<file path="src/rtl/ahim_config_pkg.sv">
// Shared AHIM constants: PIO command codes, PIO_STATUS bit positions and the
// host-driver state and error encodings.
package ahim_config_pkg;

  localparam int CMD_IDLE  = 0;
  localparam int CMD_LOAD  = 1;
  localparam int CMD_READ  = 2;
  localparam int CMD_CLEAR = 3;

  // Bit positions inside PIO_STATUS, matching build_status
  localparam int ST_WAITREQ_OUT  = 0;
  localparam int ST_WAITREQ_IN   = 1;
  localparam int ST_BUSY         = 2;
  localparam int ST_RESULT_READY = 3;
  localparam int ST_ERROR        = 4;

  typedef enum logic [3:0] {
    S_IDLE,
    S_CLR,
    S_LOAD_CMD,
    S_WRITE,
    S_POLL,
    S_RD_CMD,
    S_READ,
    S_FIN,
    S_ABORT
  } ahim_host_state_t;

  typedef enum logic [1:0] {
    ERR_NONE    = 2'd0,
    ERR_STATUS  = 2'd1,
    ERR_TIMEOUT = 2'd2,
    ERR_ZERO    = 2'd3
  } ahim_host_err_t;

endpackage

</file>
<file path="src/rtl/ahim_host_watchdog.sv">
// Stall counter for the host driver: counts consecutive stall cycles while
// enabled and flags the cycle on which the TIMEOUT-th stall occurs.
module ahim_host_watchdog #(
  parameter int TIMEOUT = 65535
) (
  input  logic clk_in,
  input  logic rst,
  input  logic en,
  input  logic clear,
  output logic expired
);

  localparam int TW = $clog2(TIMEOUT + 1);

  logic [TW-1:0] cnt;

  // cnt holds the number of earlier stall cycles, so the current one is the
  // (cnt+1)-th; leaving a counting state drops it back to zero.
  always_ff @(posedge clk_in) begin
    if (rst || !en || clear)
      cnt <= '0;
    else if (cnt != TW'(TIMEOUT - 1))
      cnt <= cnt + TW'(1);
  end

  assign expired = en && !clear && (cnt == TW'(TIMEOUT - 1));

endmodule

</file>
<file path="src/rtl/ahim_host_driver.sv">
// FPGA-side AHIM host initiator: clear, load, stream image words, poll status,
// then drain result words, mirroring the HPS software sequence.
module ahim_host_driver
  import ahim_config_pkg::*;
#(
  parameter int DATA_W   = 64,
  parameter int STATUS_W = 64,
  parameter int CMD_W    = 8,
  parameter int CNT_W    = 16,
  parameter int TIMEOUT  = 65535
) (
  input  logic                clk_in,
  input  logic                rst,
  input  logic                start,
  input  logic [CNT_W-1:0]    wr_words,
  input  logic [CNT_W-1:0]    rd_words,
  input  logic                src_valid,
  input  logic [DATA_W-1:0]   src_data,
  output logic                src_ready,
  output logic                snk_valid,
  output logic [DATA_W-1:0]   snk_data,
  output logic [CMD_W-1:0]    PIO_CMD,
  output logic [DATA_W-1:0]   PIO_OUT,
  output logic                write_request,
  input  logic                waitrequest_out,
  input  logic [DATA_W-1:0]   PIO_IN,
  output logic                read_request,
  input  logic                waitrequest_in,
  input  logic [STATUS_W-1:0] PIO_STATUS,
  output logic                busy,
  output logic                done,
  output logic                err,
  output logic [1:0]          err_code
);

  ahim_host_state_t state;
  logic [CNT_W-1:0] wr_cnt;
  logic [CNT_W-1:0] rd_cnt;
  logic             wr_beat;
  logic             rd_beat;
  logic             wd_en;
  logic             wd_clear;
  logic             wd_expired;
  logic             st_err;
  logic             st_rdy;
  logic             st_busy;
  logic             unused_status;

  assign st_err  = PIO_STATUS[ST_ERROR];
  assign st_rdy  = PIO_STATUS[ST_RESULT_READY];
  assign st_busy = PIO_STATUS[ST_BUSY];
  assign unused_status = ^{PIO_STATUS[STATUS_W-1:ST_ERROR+1], PIO_STATUS[ST_BUSY-1:0]};

  // Write side is combinational so a source word can be taken every cycle.
  assign write_request = (state == S_WRITE) && src_valid;
  assign PIO_OUT       = (state == S_WRITE) ? src_data : '0;
  assign src_ready     = write_request && !waitrequest_out;

  assign wr_beat  = src_ready;
  assign rd_beat  = (state == S_READ) && read_request && !waitrequest_in;
  assign wd_en    = (state == S_WRITE) || (state == S_POLL) || (state == S_READ);
  assign wd_clear = wr_beat || rd_beat;

  ahim_host_watchdog #(
    .TIMEOUT (TIMEOUT)
  ) u_watchdog (
    .clk_in  (clk_in),
    .rst     (rst),
    .en      (wd_en),
    .clear   (wd_clear),
    .expired (wd_expired)
  );

  always_ff @(posedge clk_in) begin
    if (rst) begin
      state        <= S_IDLE;
      wr_cnt       <= '0;
      rd_cnt       <= '0;
      PIO_CMD      <= CMD_W'(CMD_IDLE);
      read_request <= 1'b0;
      snk_valid    <= 1'b0;
      snk_data     <= '0;
      busy         <= 1'b0;
      done         <= 1'b0;
      err          <= 1'b0;
      err_code     <= ERR_NONE;
    end else begin
      done      <= 1'b0;
      err       <= 1'b0;
      snk_valid <= 1'b0;
      unique case (state)
        S_IDLE: begin
          if (start) begin
            wr_cnt <= wr_words;
            rd_cnt <= rd_words;
            if (wr_words == '0) begin
              err      <= 1'b1;
              err_code <= ERR_ZERO;
            end else begin
              err_code <= ERR_NONE;
              busy     <= 1'b1;
              PIO_CMD  <= CMD_W'(CMD_CLEAR);
              state    <= S_CLR;
            end
          end
        end
        S_CLR: begin
          PIO_CMD <= CMD_W'(CMD_LOAD);
          state   <= S_LOAD_CMD;
        end
        S_LOAD_CMD: begin
          PIO_CMD <= CMD_W'(CMD_IDLE);
          state   <= S_WRITE;
        end
        S_WRITE: begin
          if (wr_beat) begin
            wr_cnt <= wr_cnt - CNT_W'(1);
            if (wr_cnt == CNT_W'(1))
              state <= S_POLL;
          end else if (wd_expired) begin
            err      <= 1'b1;
            err_code <= ERR_TIMEOUT;
            PIO_CMD  <= CMD_W'(CMD_CLEAR);
            state    <= S_ABORT;
          end
        end
        S_POLL: begin
          // A reported error wins over result_ready seen in the same cycle.
          if (st_err) begin
            err      <= 1'b1;
            err_code <= ERR_STATUS;
            PIO_CMD  <= CMD_W'(CMD_CLEAR);
            state    <= S_ABORT;
          end else if (st_rdy && !st_busy) begin
            if (rd_cnt == '0) begin
              done  <= 1'b1;
              state <= S_FIN;
            end else begin
              PIO_CMD <= CMD_W'(CMD_READ);
              state   <= S_RD_CMD;
            end
          end else if (wd_expired) begin
            err      <= 1'b1;
            err_code <= ERR_TIMEOUT;
            PIO_CMD  <= CMD_W'(CMD_CLEAR);
            state    <= S_ABORT;
          end
        end
        S_RD_CMD: begin
          PIO_CMD      <= CMD_W'(CMD_IDLE);
          read_request <= 1'b1;
          state        <= S_READ;
        end
        S_READ: begin
          if (rd_beat) begin
            rd_cnt    <= rd_cnt - CNT_W'(1);
            snk_valid <= 1'b1;
            snk_data  <= PIO_IN;
            if (rd_cnt == CNT_W'(1)) begin
              read_request <= 1'b0;
              done         <= 1'b1;
              state        <= S_FIN;
            end
          end else if (wd_expired) begin
            read_request <= 1'b0;
            err          <= 1'b1;
            err_code     <= ERR_TIMEOUT;
            PIO_CMD      <= CMD_W'(CMD_CLEAR);
            state        <= S_ABORT;
          end
        end
        S_FIN: begin
          busy  <= 1'b0;
          state <= S_IDLE;
        end
        S_ABORT: begin
          PIO_CMD <= CMD_W'(CMD_IDLE);
          busy    <= 1'b0;
          state   <= S_IDLE;
        end
        default: state <= S_IDLE;
      endcase
    end
  end

endmodule

</file>
<file path="config.mk">
export PLATFORM = asap7
export DESIGN_NAME = ahim_host_driver
export DESIGN_NICKNAME = d
export VERILOG_FILES = /design/src/rtl/ahim_config_pkg.sv /design/src/rtl/ahim_host_watchdog.sv /design/src/rtl/ahim_host_driver.sv
export SDC_FILE = /design/constraint.sdc
export NUM_CORES = 1
export LEC_CHECK = 0
export BUFFER_PORTS_ARGS = -buffer_cell BUFx2_ASAP7_75t_R
export CAP_MARGIN = 20
export CORE_ASPECT_RATIO = 1.4
export CORE_MARGIN = 1
export CORE_UTILIZATION = 44
export CORNER = TC
export DETAILED_ROUTE_END_ITERATION = 6
export GPL_TIMING_DRIVEN = 1
export HOLD_SLACK_MARGIN = 15.0
export PLACE_DENSITY_LB_ADDON = 0.25
export SLEW_MARGIN = 20
export SYNTH_ARGS = -nofsm -noshare
export SYNTH_HDL_FRONTEND = slang
export SYNTH_SLANG_ARGS = --single-unit
</file>
<file path="constraint.sdc">
# times in ps, capacitances in fF
create_clock -name clk_in -period 300 [get_ports clk_in]
set_clock_uncertainty 10 [all_clocks]
set_input_delay 15 -clock clk_in [delete_from_list [all_inputs] [get_ports clk_in]]
set_output_delay 15 -clock clk_in [all_outputs]
set_load 1 [all_outputs]
</file>
Word level (Yosys, flattened, before mapping):

Index checks and enable logic that the tools add are counted.

* register bits after elaboration: 131
* input port bits: 230
* output and inout bits: 145
* logic and storage cells: 133

* add/sub/neg operators: 3
* eq/ne operators: 23
* mux-type cells: 57
* bitwise operators: 1
* reduce and logical (&&, ||, !) cells: 37

Operators by type and width (number)
* 16-bit two-way mux: 4
* 64-bit two-way mux: 1
* 8-bit two-way mux: 8
* 16-bit one-hot mux with 2 select lines: 2
* 8-bit one-hot mux with 6 select lines: 1
* 4-bit two-way mux: 9
* 16-bit by 1-bit == test with 1-bit output (second input constant): 2
* 16-bit logical NOT: 2
* 16-bit by 1-bit subtractor with 16-bit output (second input constant): 2
* 4-bit one-hot mux with 7 select lines: 1
* 1-bit two-way mux: 18
* 16-bit by 1-bit adder with 16-bit output (second input constant): 1
* 16-bit == test (second input constant): 1
* 4-bit by 3-bit == test with 1-bit output (second input constant): 4
* 2-bit two-way mux: 8
* 16-bit != test (second input constant): 1
* 2-bit != test (second input constant): 6
* 3-bit AND reduction: 4
* 3-bit by 2-bit != test with 1-bit output (second input constant): 3
* 4-bit by 2-bit == test with 1-bit output (second input constant): 2
* 2-bit one-hot mux with 4 select lines: 1
* 2-bit nonzero test: 4
* 1-bit logical AND: 7
* 1-bit one-hot mux with 2 select lines: 3
* other kinds (17): 26

Longest topological paths before layout:

Gate-level depths: netlist (run 1).

* word-level depth: 11
* gate-level depth with buffers: 9
* depth with buffers taken out: 6

By module:

Synthesis (run 1) repeated with hierarchy kept, for this count alone.

* cells, all modules: 838
* area total of the unflattened synthesis: 101.856 µm²

By module, submodules not included
* ahim_host_driver: instances 1, cells an instance 768, area an instance 91.679 µm², seq. area each 33.534 µm²
* ahim_host_watchdog: instances 1, cells an instance 70, area an instance 10.177 µm², seq. area each 4.666 µm²

Least setup slack after synthesis (run 1):

No wires, ideal clock.

* kind: register -> register
* start point: register u_watchdog.cnt[0]
* end point: register u_watchdog.cnt[14]
* setup time: 20.2 ps
* arrival time: 286.4 ps
* data required time: 269.8 ps
* setup slack: -16.6 ps
* cell stages (with the launch flop): 7
* path buffers: 0
* period minus slack after synthesis: 316.6 ps
* cell sequence: DFFHQNx1 -> OR5x1 -> OR4x1 -> OR2x6 -> OR3x1 -> NAND2x1 -> OA211x2

* longest elaborated chain between the ends: 1

Ends and longest elaborated chain
* start: declaration: line ahim_host_watchdog.sv:15 `logic [TW-1:0] cnt;`
* start signal: assignment: line ahim_host_watchdog.sv:23 `cnt <= cnt + TW'(1);`
* 16-bit by 1-bit adder with 16-bit output / 16-bit != test (equally long branches): line ahim_host_watchdog.sv:23, ahim_host_watchdog.sv:22

Parallel ways exist; a longest one is shown, timed or not.
A chain may end at the register's enable or synchronous reset.

Worst setup path in the final report (run 1):

* start point: register state[0]
* end point: output PIO_OUT[33]

* longest elaborated chain between the ends: 2

Ends and longest elaborated chain
* start: declaration: line ahim_host_driver.sv:36 `ahim_host_state_t state;`
* start signal: assignment: line ahim_host_driver.sv:76 `state <= S_IDLE;`
* start signal: assignment: line ahim_host_driver.sv:103 `state <= S_CLR;`
* start signal: assignment: line ahim_host_driver.sv:109 `state <= S_LOAD_CMD;`
* 4-bit by 2-bit == test with 1-bit output: line ahim_host_driver.sv:56 `assign PIO_OUT = (state == S_WRITE) ? src_data : '0;`
* 64-bit two-way mux: line ahim_host_driver.sv:56
* end: declaration: line ahim_host_driver.sv:23 `output logic [DATA_W-1:0] PIO_OUT,`

Every way passes these cells.

==> flow_summary.yaml, run 1 <==
status:
  failing_checks: "negative setup slack"
  run_status: "finished with violations"
clock_tree:
  cts_inserted_buffers: 17
  htreeDepth: 4
  numClockSinks: 131
  cts-root-buf: "BUFx4_ASAP7_75t_R"
  clk_pin_slew_worst_paths_ps: 15
  tritoncts: "built"
  clkLatencyLatePin_ps: 84
  cts.path.max_buffers: 2
timing:
  final_min_period_over_clock_period: 1.110
  setup_tns_ps: -2456
  max_slew_margin: 0.6515
  post-route-min-period_ps: 332.9
  report.final.hold_viol_count: 0
  unrepaired_setup_endpoints_after_global_routing: "true"
  f_max_ghz: 3.004
  final-setup-viol-count: 112
  drv_slew: 0
  final_critical_path_setup_slack_ps: -32.89
  max_slew.worst_pin.slew_ps: 111.5
logic_synthesis:
  synth_comb_area_leader: "simple AND/OR/NAND/NOR gates"
  synth_nets: 1072
  post_synth_and_or_nand_nor_area_fraction: 0.2908
  complex_gate_fraction_of_the_synthesized_area: 0.2339
  synthDistinctLibCells: 33
  postSynthRegisterBits: 131
  synthAdderAreaFrac: 0
  synth_cells: 842
  synth_xor_xnor_area_share: 0.001584
  seq_area_frac_synth: 0.3774
  post_synthesis_cell_area_um2: 101.2
  yosys_warnings: 1
  syn_area_per_cell_um2: 0.1202
detailed_routing:
  detail_route.wl_per_cell_um: 1.952
  drc_errors: 0
  first_pass_iters: 4
  drt-vias-per-instance: 6.385
  route.vias.total: 10980
  initialDrtViolationCount: 244
  routed_wirelength_mm: 3.357
  drt.antenna.violating_nets: 0
worst_hold_path:
  hp-start: "wr_words[14]"
  timing.hold.worst.class: "in -> reg"
critical_path:
  cp-start-kind: "register"
  critical_path.endpoint_type: "primary output"
  max_stage_delay_ps: 56
  critical_path.cell_chain: "BUFx3 > INVx3 > AND4x2 > BUFx6f > BUFx6f > AND2x2 > BUFx2"
  critPathRequiredTime_ps: 275
  critPathLaunch: "state[0]$_SDFFE_PP0P_"
  path_max_fanout: 12
  rr_startpoint: "state[0]$_SDFFE_PP0P_"
  critPathKind: "reg -> out"
  arrival_time_reported_for_the_critical_path_endpoint_ps: 308
  worst_path_max_delay_cell: "DFFHQNx1_ASAP7_75t_R"
  path_common_cell: "BUFx6f_ASAP7_75t_R"
floorplan:
  start_util: 0.4458
  die-width_um: 14.82
  coreArea_um2: 227.1
  floorplan.die_area_um2: 295.6
  number_of_placed_i_o_pins: 375
  fp-row-count: 66
  die_extent_in_y_um: 19.95
grt:
  first_global_vias: 10480
  grt_start_max_net_pins: 44
  global_route_wire_length_before_repair_mm: 4.876
  gr-usage-all-layers: 0.1274
  global_route.overflow_total: 0
power_and_ir_drop:
  seq_power_share: 0.278
  sw_frac_of_total: 0.3152
  total_leakage_power_nw: 194.5
  power_density_nw_per_um2: 14350
  internal_power_mw: 1.678
  switching_power_uw: 772.3
  combPwrFrac: 0.450
  peakVddDrop_v: 0.004815
  clkPwrFrac: 0.272
layout:
  drive_gt1_frac: 0.6788
  diodes_inserted: 0
  area_delta_synth_final_pct: 68.69
  design.final.nets: 1807
place:
  post-place-ws_ps: -4.933
  gp_congestion: 0.6022
  place.port_buffers: 313
  total_half_perimeter_wirelength_after_legalization_and_detailed_placement_mm: 2.014
run:
  drv_cap: 0
-- per-layer routing --
layer,global-route usage,vias up,part of all wire,wire length [µm]
M5,0.03941,4,0.043,145
M3,0.2736,861,0.51,1704
M6,0,2,0.00030,1
M1,-,4322,-,-
M2,0.2476,5656,0.30,1020
M7,0,-,0,0
M4,0.05804,138,0.14,486
-- state kept, by name (all words and copies together) (netlist names) --
signal,flops
snk_data,64
rd_cnt,16
u_watchdog.cnt,16
wr_cnt,16
PIO_CMD,8
state,4
err_code,2
busy,1
done,1
err,1
read_request,1
snk_valid,1
-- final timing paths --
path                            slack, ps                       to  cells past startpoint
worst max-delay path                  -33              PIO_OUT[33]                      7
worst min-delay path                   19  wr_cnt[14]$_SDFFE_PP0P_                      7
worst max register to register        -30  PIO_CMD[0]$_SDFFE_PP0P_                      9
worst min register to register         45  PIO_CMD[5]$_SDFFE_PP0P_                      1
-- placed cells by master (no fill, tap or decap), types with 13 or more instances in the layout --
master	n
AND2x2_ASAP7_75t_R	76
AND2x4_ASAP7_75t_R	13
AND3x1_ASAP7_75t_R	43
AO21x1_ASAP7_75t_R	36
AOI21x1_ASAP7_75t_R	16
BUFx10_ASAP7_75t_R	18
BUFx2_ASAP7_75t_R	616
BUFx3_ASAP7_75t_R	110
BUFx6f_ASAP7_75t_R	34
DFFHQNx1_ASAP7_75t_R	131
INVx1_ASAP7_75t_R	122
NAND2x1_ASAP7_75t_R	35
NOR2x1_ASAP7_75t_R	17
OA211x2_ASAP7_75t_R	72
OA21x2_ASAP7_75t_R	18
OAI21x1_ASAP7_75t_R	19
OR2x2_ASAP7_75t_R	73
OR3x1_ASAP7_75t_R	17
OR4x1_ASAP7_75t_R	13
-- repair_timing --
item                       CTS  global route
setup endpoints to repair   85           193
gates resized for setup     56            44
pin swaps                   15            27
setup buffers               22            12
hold endpoints to repair   124            39
gates cloned                 6             5
hold buffers               278            40
-- power by group through the flow --
stage / Sequential, mW / Clock [mW] / Combinational (mW)
5_1_grt: 0.685 / 0.684 / 1.14
4_1_cts: 0.682 / 0.670 / 1.05
3_5_place_dp: 0.700 / 0 / 0.915
2_1_floorplan: 0.712 / 0 / 0.627
6_report: 0.682 / 0.666 / 1.10
3_3_place_gp: 0.700 / 0 / 0.910
-- layout make-up --
cell class | count | area (µm²)
multi-input combinational | 529 | 54.44
sequential | 131 | 38.20
clock inverter | 5 | 0.4811
fill | 954 | 56.34
timing repair buffer | 773 | 62.17
tap | 132 | 3.849
inverter | 125 | 5.540
clock buffer | 25 | 6.080
-- cell families after synthesis --
kind of cell           count (synthesis)
flip-flops                           131
buffers and inverters                182
AND/OR/NAND/NOR                      325
AO/OA/AOI/OAI                        203
XOR/XNOR                               1
-- cell usage after synthesis (all sizes together) --
cell type	count	share of area
AND2	89	0.077
AND3	45	0.039
AND4	16	0.016
AND5	6	0.0069
AO21	37	0.032
AO22	4	0.0052
AO221	9	0.013
AO31	1	0.0023
AO32	11	0.013
AOI21	16	0.018
AOI211	1	0.0017
AOI22	1	0.0014
AOI221	7	0.014
BUF	57	0.042
DFFHQN	131	0.38
INV	125	0.054
NAND2	39	0.034
NAND3	2	0.0032
NOR2	18	0.016
OA21	18	0.018
OA211	72	0.083
OA22	2	0.0029
OAI21	19	0.022
OAI22	5	0.0072
OR2	74	0.065
OR3	17	0.015
OR4	15	0.015
OR5	4	0.0046
XOR2	1	0.0016
-- stage by stage --
| stage | util | std cells | total power, mW | hold slack [ps] | instance area [µm²] |
|---|---|---|---|---|---|
| 5_1_grt | 0.7519 | 1720 | 2.513 | 16.58 | 170.8 |
| 2_1_floorplan | - | 842 | 1.338 | 18.11 | 101.3 |
| 3_3_place_gp | 0.5867 | 1329 | 1.611 | 39.00 | 133.2 |
| 4_1_cts | 0.7232 | 1664 | 2.403 | 4.788 | 164.2 |
| 6_report | 0.7519 | 1720 | 2.450 | 18.65 | 170.8 |
| 3_5_place_dp | 0.5867 | 1329 | 1.615 | 40.08 | 133.2 |
-- worst max-delay path, delay by kind of cell, from the launching register on --
kind | cells | cell delay (ps)
simple gates | 2 | 58
buf+inv | 5 | 105
flops | 1 | 56
Power figures use the tool's default switching activity.
==> run 2: changes to the inputs <==
--- a/config.mk
+++ b/config.mk
@@ -5,16 +5,18 @@
 export SDC_FILE = /design/constraint.sdc
 export NUM_CORES = 1
 export LEC_CHECK = 0
+export ABC_AREA = 1
 export BUFFER_PORTS_ARGS = -buffer_cell BUFx2_ASAP7_75t_R
 export CAP_MARGIN = 20
 export CORE_ASPECT_RATIO = 1.4
 export CORE_MARGIN = 1
-export CORE_UTILIZATION = 44
+export CORE_UTILIZATION = 45
 export CORNER = TC
 export DETAILED_ROUTE_END_ITERATION = 6
 export GPL_TIMING_DRIVEN = 1
 export HOLD_SLACK_MARGIN = 15.0
 export PLACE_DENSITY_LB_ADDON = 0.25
+export SKIP_LAST_GASP = 1
 export SLEW_MARGIN = 20
 export SYNTH_ARGS = -nofsm -noshare
 export SYNTH_HDL_FRONTEND = slang
==> flow_summary.yaml, run 2 <==
status:
  run_status: "finished with violations"
  failing_checks: "negative setup slack"
layout:
  register_with_the_highest_flop_count: "snk_data"
  layout_common_cells: "BUFx2_ASAP7_75t_R, OA21x2_ASAP7_75t_R, INVx1_ASAP7_75t_R, DFFHQNx1_ASAP7_75t_R, AND3x1_ASAP7_75t_R"
  layout_commonest_cell: "BUFx2_ASAP7_75t_R"
  design.final.nets: 1935
  diodes_inserted: 0
  post-route-cell-area_um2: 179.0
  area_delta_synth_final_pct: 60.99
  drive_gt1_frac: 0.6251
  number_of_flip_flops_under_the_largest_register_name: 64
  layout.filler_cells: 1052
  post-route-util: 0.7370
logic_synthesis:
  ys_top_cells_by_area: "DFFHQNx1_ASAP7_75t_R, OA21x2_ASAP7_75t_R, AND3x1_ASAP7_75t_R, NOR2x1_ASAP7_75t_R, INVx1_ASAP7_75t_R"
  yosysTopAreaCellShare: 0.3435
  postSynthRegisterBits: 131
  seq_area_frac_synth: 0.3435
  yosys_warnings: 1
  synth_area_leader_cell: "DFFHQNx1_ASAP7_75t_R"
  synthDistinctLibCells: 37
  ys.flop_type: "DFFHQNx1_ASAP7_75t_R"
  asyncSetResetFlopFracSynth: 0
  synth_cells: 939
  post_synth_most_frequent_cells: "OA21x2_ASAP7_75t_R, INVx1_ASAP7_75t_R, DFFHQNx1_ASAP7_75t_R, AND3x1_ASAP7_75t_R, NOR2x1_ASAP7_75t_R"
  syn_area_per_cell_um2: 0.1184
  synth_most_common_cell: "OA21x2_ASAP7_75t_R"
  post_synthesis_cell_area_um2: 111.2
  synth_nets: 1169
floorplan:
  die_extent_in_y_um: 20.60
  start_util: 0.4578
  fp-row-count: 68
  coreArea_um2: 242.9
  die-width_um: 15.29
  floorplan.die_area_um2: 314.9
  number_of_placed_i_o_pins: 375
timing:
  final-setup-viol-count: 16
  final_min_period_over_clock_period: 1.009
  f_max_ghz: 3.305
  report.final.hold_viol_count: 0
  drv_slew: 0
  unrepaired_setup_endpoints_after_global_routing: "true"
  final_critical_path_setup_slack_ps: -2.569
  max_slew.worst_pin.slew_ps: 131.7
  post-route-min-period_ps: 302.6
  max_slew_margin: 0.5886
detailed_routing:
  first_pass_iters: 6
  drt.antenna.violating_nets: 0
  initialDrtViolationCount: 208
  detail_route.wl_per_cell_um: 2.003
  drc_errors: 0
  route.vias.total: 11740
  drt-vias-per-instance: 6.331
  routed_wirelength_mm: 3.714
critical_path:
  path_max_fanout: 5
  worst_path_max_delay_cell: "DFFHQNx2_ASAP7_75t_R"
  critical-path-top-delay-family: "simple AND/OR/NAND/NOR gates"
  critical_path.endpoint_type: "register"
  critical_path.cell_chain: "BUFx6f > INVx4 > NOR2x2 > NAND3x2 > OAI21x1 > NOR2x2 > NAND2x2 > BUFx3 > AO21x1 > AOI21x1"
  path_common_cell: "NOR2x2_ASAP7_75t_R"
  critPathBufInv: 3
  max_stage_delay_ps: 68
  critPathRequiredTime_ps: 358
  critPathKind: "reg -> reg"
  cp-start-kind: "register"
  arrival_time_reported_for_the_critical_path_endpoint_ps: 361
power_and_ir_drop:
  peakVddDrop_v: 0.006626
  power_density_nw_per_um2: 15820
  design_power_mw: 2.833
  total_leakage_power_nw: 181.0
place:
  post-place-ws_ps: -5.987
  total_half_perimeter_wirelength_after_legalization_and_detailed_placement_mm: 2.229
  place.port_buffers: 313
  postPlaceCellArea_um2: 139.4
  gp_congestion: 0.5914
clock_tree:
  htreeDepth: 4
  cts-root-buf: "BUFx4_ASAP7_75t_R"
  cts.path.max_buffers: 2
  clk_pin_slew_worst_paths_ps: 15
  numClockSinks: 131
  clkLatencyLatePin_ps: 87
  tritoncts: "built"
  cts_inserted_buffers: 17
worst_hold_path:
  timing.hold.worst.class: "in -> reg"
grt:
  global_route_wire_length_before_repair_mm: 5.061
  first_global_vias: 10340
  global_route.overflow_total: 0
  grt_start_max_net_pins: 68
  gr-usage-all-layers: 0.1239
run:
  drv_cap: 0
[run 2: changes by cell type in the layout (fill, tap and decap cells not counted), sizes merged, moves of 25 or more]
cell,delta
NOR2,+65
AOI21,+25
OR2,-70
AND2,-66
AND3,+46
BUF,+31
OA21,+139
INV,+26
NAND2,+38
OA211,-66
[run 2: worst paths after layout]
| kind | startpoint | to | slack [ps] | cells after the start |
|---|---|---|---|---|
| worst max register to register | state[0]$_SDFFE_PP0P_ | u_watchdog.cnt[14]$_SDFFE_PP0P_ | -3 | 10 |
| worst max-delay path | state[0]$_SDFFE_PP0P_ | u_watchdog.cnt[14]$_SDFFE_PP0P_ | -3 | 10 |
| worst min register to register | busy$_SDFFE_PP0P_ | busy$_SDFFE_PP0P_ | 43 | 1 |
| worst min-delay path | waitrequest_in | read_request$_SDFFE_PP0P_ | 18 | 7 |
[run 2: final cells by class]
class	count	area [µm²]	area share
clock buffer	30	5.919	0.03306
timing repair buffer	799	61.73	0.3448
tap	136	3.966	0.02215
inverter	154	7.100	0.03966
clock inverter	2	0.1750	0.0009773
multi-input combinational	602	61.89	0.3457
sequential	131	38.24	0.2136
[run 2: where the power goes]
| part | total, mW | internal (mW) | switching, mW |
|---|---|---|---|
| clock | 0.623 | 0.407 | 0.216 |
| sequential | 0.712 | 0.645 | 0.0663 |
| combinational | 1.50 | 0.733 | 0.766 |
[run 2: through the flow]
step	hold slack, ps	TNS [ps]	cells
6_report	18.04	-21.44	1854
5_1_grt	16.17	-750.1	1854
4_1_cts	-8.353	-9.248	1726
3_5_place_dp	33.37	-97.62	1392
3_3_place_gp	32.95	-48.64	1392
2_1_floorplan	13.54	-145.1	939
[run 2: worst reg2reg max path, delay by kind of cell (launching register included)]
family	cells	stage delay, ps
buf+inv	3	59
flops	1	68
compound gates	3	64
simple gates	4	84
[run 2: metal layers]
metal	track usage	vias up	wire, µm
M4	0.04813	206	519
M5	0.03818	2	176
M3	0.2557	977	1871
M2	0.2609	5968	1145
M6	0	0	0
M7	0	-	0
M1	-	4584	-
[run 2: cells by family after synthesis]
kind of cell    Yosys count  share of synthesized area
simple gates            309                     0.2718
xor+xnor                  4                   0.005769
compound gates          289                     0.2766
buf+inv                 206                     0.1023
flops                   131                     0.3435
[run 2: repair_timing]
action                                  CTS  global route
setup buffers                            13            16
hold buffers                            289           107
cloned                                    0             6
endpoints found under the setup margin   96           161
hold endpoints to repair                131            59
pin swaps                                 6            28
resized for setup                        15            20
==> run 3: changes to the inputs <==
--- a/config.mk
+++ b/config.mk
@@ -10,8 +10,9 @@
 export CAP_MARGIN = 20
 export CORE_ASPECT_RATIO = 1.4
 export CORE_MARGIN = 1
-export CORE_UTILIZATION = 45
+export CORE_UTILIZATION = 46
 export CORNER = TC
+export CTS_BUF_LIST = BUFx2_ASAP7_75t_R BUFx4_ASAP7_75t_R BUFx8_ASAP7_75t_R
 export DETAILED_ROUTE_END_ITERATION = 6
 export GPL_TIMING_DRIVEN = 1
 export HOLD_SLACK_MARGIN = 15.0
==> flow_summary.yaml, run 3 (synthesized netlist as in run 2, its figures left out) <==
place:
  gp_congestion: 0.6013
  place.port_buffers: 313
  total_half_perimeter_wirelength_after_legalization_and_detailed_placement_mm: 2.259
  placedCellCount: 1399
timing:
  final-setup-viol-count: 21
  report.final.hold_viol_count: 0
  f_max_ghz: 3.253
  final_min_period_over_clock_period: 1.025
  unrepaired_setup_endpoints_after_global_routing: "true"
  drv_slew: 0
  holdWs_ps: 17.24
  max_slew_margin: 0.6213
  max_slew.worst_pin.slew_ps: 121.2
  post-route-min-period_ps: 307.4
  final_critical_path_setup_slack_ps: -7.368
grt:
  first_global_vias: 10430
  gr-usage-all-layers: 0.1289
  grt_start_max_net_pins: 70
  global_route_wire_length_before_repair_mm: 5.110
  global_route.overflow_total: 0
detailed_routing:
  first_pass_iters: 4
  drt-vias-per-instance: 6.421
  routed_wirelength_mm: 3.790
  drt.antenna.violating_nets: 0
  detail_route.wl_per_cell_um: 2.058
  drc_errors: 0
  initialDrtViolationCount: 153
  route.vias.total: 11830
layout:
  layout_commonest_cell: "BUFx2_ASAP7_75t_R"
  design.final.nets: 1925
  stdcell_count: 1842
  layout_common_cells: "BUFx2_ASAP7_75t_R, OA21x2_ASAP7_75t_R, INVx1_ASAP7_75t_R, DFFHQNx1_ASAP7_75t_R, AND3x1_ASAP7_75t_R"
  register_with_the_highest_flop_count: "snk_data"
  diodes_inserted: 0
  layout.filler_cells: 1033
  drive_gt1_frac: 0.6224
  area_delta_synth_final_pct: 58.54
  number_of_flip_flops_under_the_largest_register_name: 64
critical_path:
  arrival_time_reported_for_the_critical_path_endpoint_ps: 360
  critical_path.endpoint_type: "register"
  critPathKind: "reg -> reg"
  worst-r2r-setup-slack_ps: -7
  rr_startpoint: "state[3]$_SDFFE_PP0P_"
  critPathRequiredTime_ps: 352
  critPathLaunch: "state[3]$_SDFFE_PP0P_"
  path_max_fanout: 16
  cp-start-kind: "register"
power_and_ir_drop:
  power_density_nw_per_um2: 14990
  total_leakage_power_nw: 175.8
  peakVddDrop_v: 0.005494
status:
  failing_checks: "negative setup slack"
  run_status: "finished with violations"
run:
  drv_cap: 0
floorplan:
  die-width_um: 15.14
  number_of_placed_i_o_pins: 375
  start_util: 0.4704
  fp-row-count: 67
  die_extent_in_y_um: 20.40
  floorplan.die_area_um2: 308.8
  coreArea_um2: 236.4
clock_tree:
  cts_inserted_buffers: 17
  clk_pin_slew_worst_paths_ps: 17
  clkLatencyLatePin_ps: 80
  numClockSinks: 131
  tritoncts: "built"
  cts.path.max_buffers: 2
  cts-root-buf: "BUFx4_ASAP7_75t_R"
  htreeDepth: 4
worst_hold_path:
  hp-start: "wr_words[12]"
  timing.hold.worst.class: "in -> reg"
run 3: cell type report:
class	count	area, µm²	share of cell area
multi-input combinational	602	61.88	0.3510
timing repair buffer	788	60.97	0.3458
sequential	131	38.24	0.2169
inverter	154	7.057	0.04003
tap	134	3.907	0.02216
clock buffer	19	3.149	0.01786
clock inverter	13	1.035	0.005872
timing repair inverter	1	0.05832	0.0003308
run 3: report_power, final:
group / switching (mW) / total [mW] / internal [mW]
clock: 0.219 / 0.436 / 0.218
combinational: 0.765 / 1.50 / 0.732
sequential: 0.0656 / 0.709 / 0.643
run 3: worst max-delay path, cell delays in order, from the launching register on:
cell	delay (ps)
DFFHQNx2_ASAP7_75t_R	67
AND2x4_ASAP7_75t_R	30
BUFx6f_ASAP7_75t_R	22
NAND2x2_ASAP7_75t_R	26
AOI21x1_ASAP7_75t_R	25
NOR3x2_ASAP7_75t_R	27
BUFx12f_ASAP7_75t_R	28
OA21x2_ASAP7_75t_R	25
OAI21x1_ASAP7_75t_R	11
AOI21x1_ASAP7_75t_R	12
run 3: timing repair:
action / CTS / global route
hold endpoints to repair: 114 / 68
resized for setup: 14 / 15
setup buffers: 5 / 14
setup endpoints to repair: 85 / 172
hold buffers: 289 / 102
pin swaps: 4 / 23
cloned: 0 / 3
run 3: final timing paths:
| kind | endpoint | cells after the start |
|---|---|---|
| worst max-delay path | wr_cnt[9]$_SDFFE_PP0P_ | 9 |
| worst min-delay path | wr_cnt[12]$_SDFFE_PP0P_ | 7 |
| worst max register to register | wr_cnt[9]$_SDFFE_PP0P_ | 9 |
| worst min register to register | busy$_SDFFE_PP0P_ | 1 |
run 3: routing by layer:
layer	wire length, µm	part of all wire	GRT usage	vias to the layer above
M7	0	0	0	-
M4	527	0.14	0.05744	213
M1	-	-	-	4564
M3	1864	0.49	0.2655	1017
M2	1165	0.31	0.2654	6033
M6	0	0	0	0
M5	232	0.061	0.03969	0
run 3: through the flow:
step                      total power [mW]  setup TNS, ps    util  worst slack [ps]  instance area (µm²)
after global routing                 2.729         -551.7  0.7458            -16.93                176.3
after global placement               1.972         -50.71  0.5937            -5.001                140.3
final                                2.643         -48.81  0.7458            -7.368                176.3
after floorplan                      1.719         -145.1       -            -10.43                111.3
after detailed placement             1.979         -64.06  0.5937            -5.881                140.3
after CTS                            2.514         -5.076  0.7047            -1.381                166.6
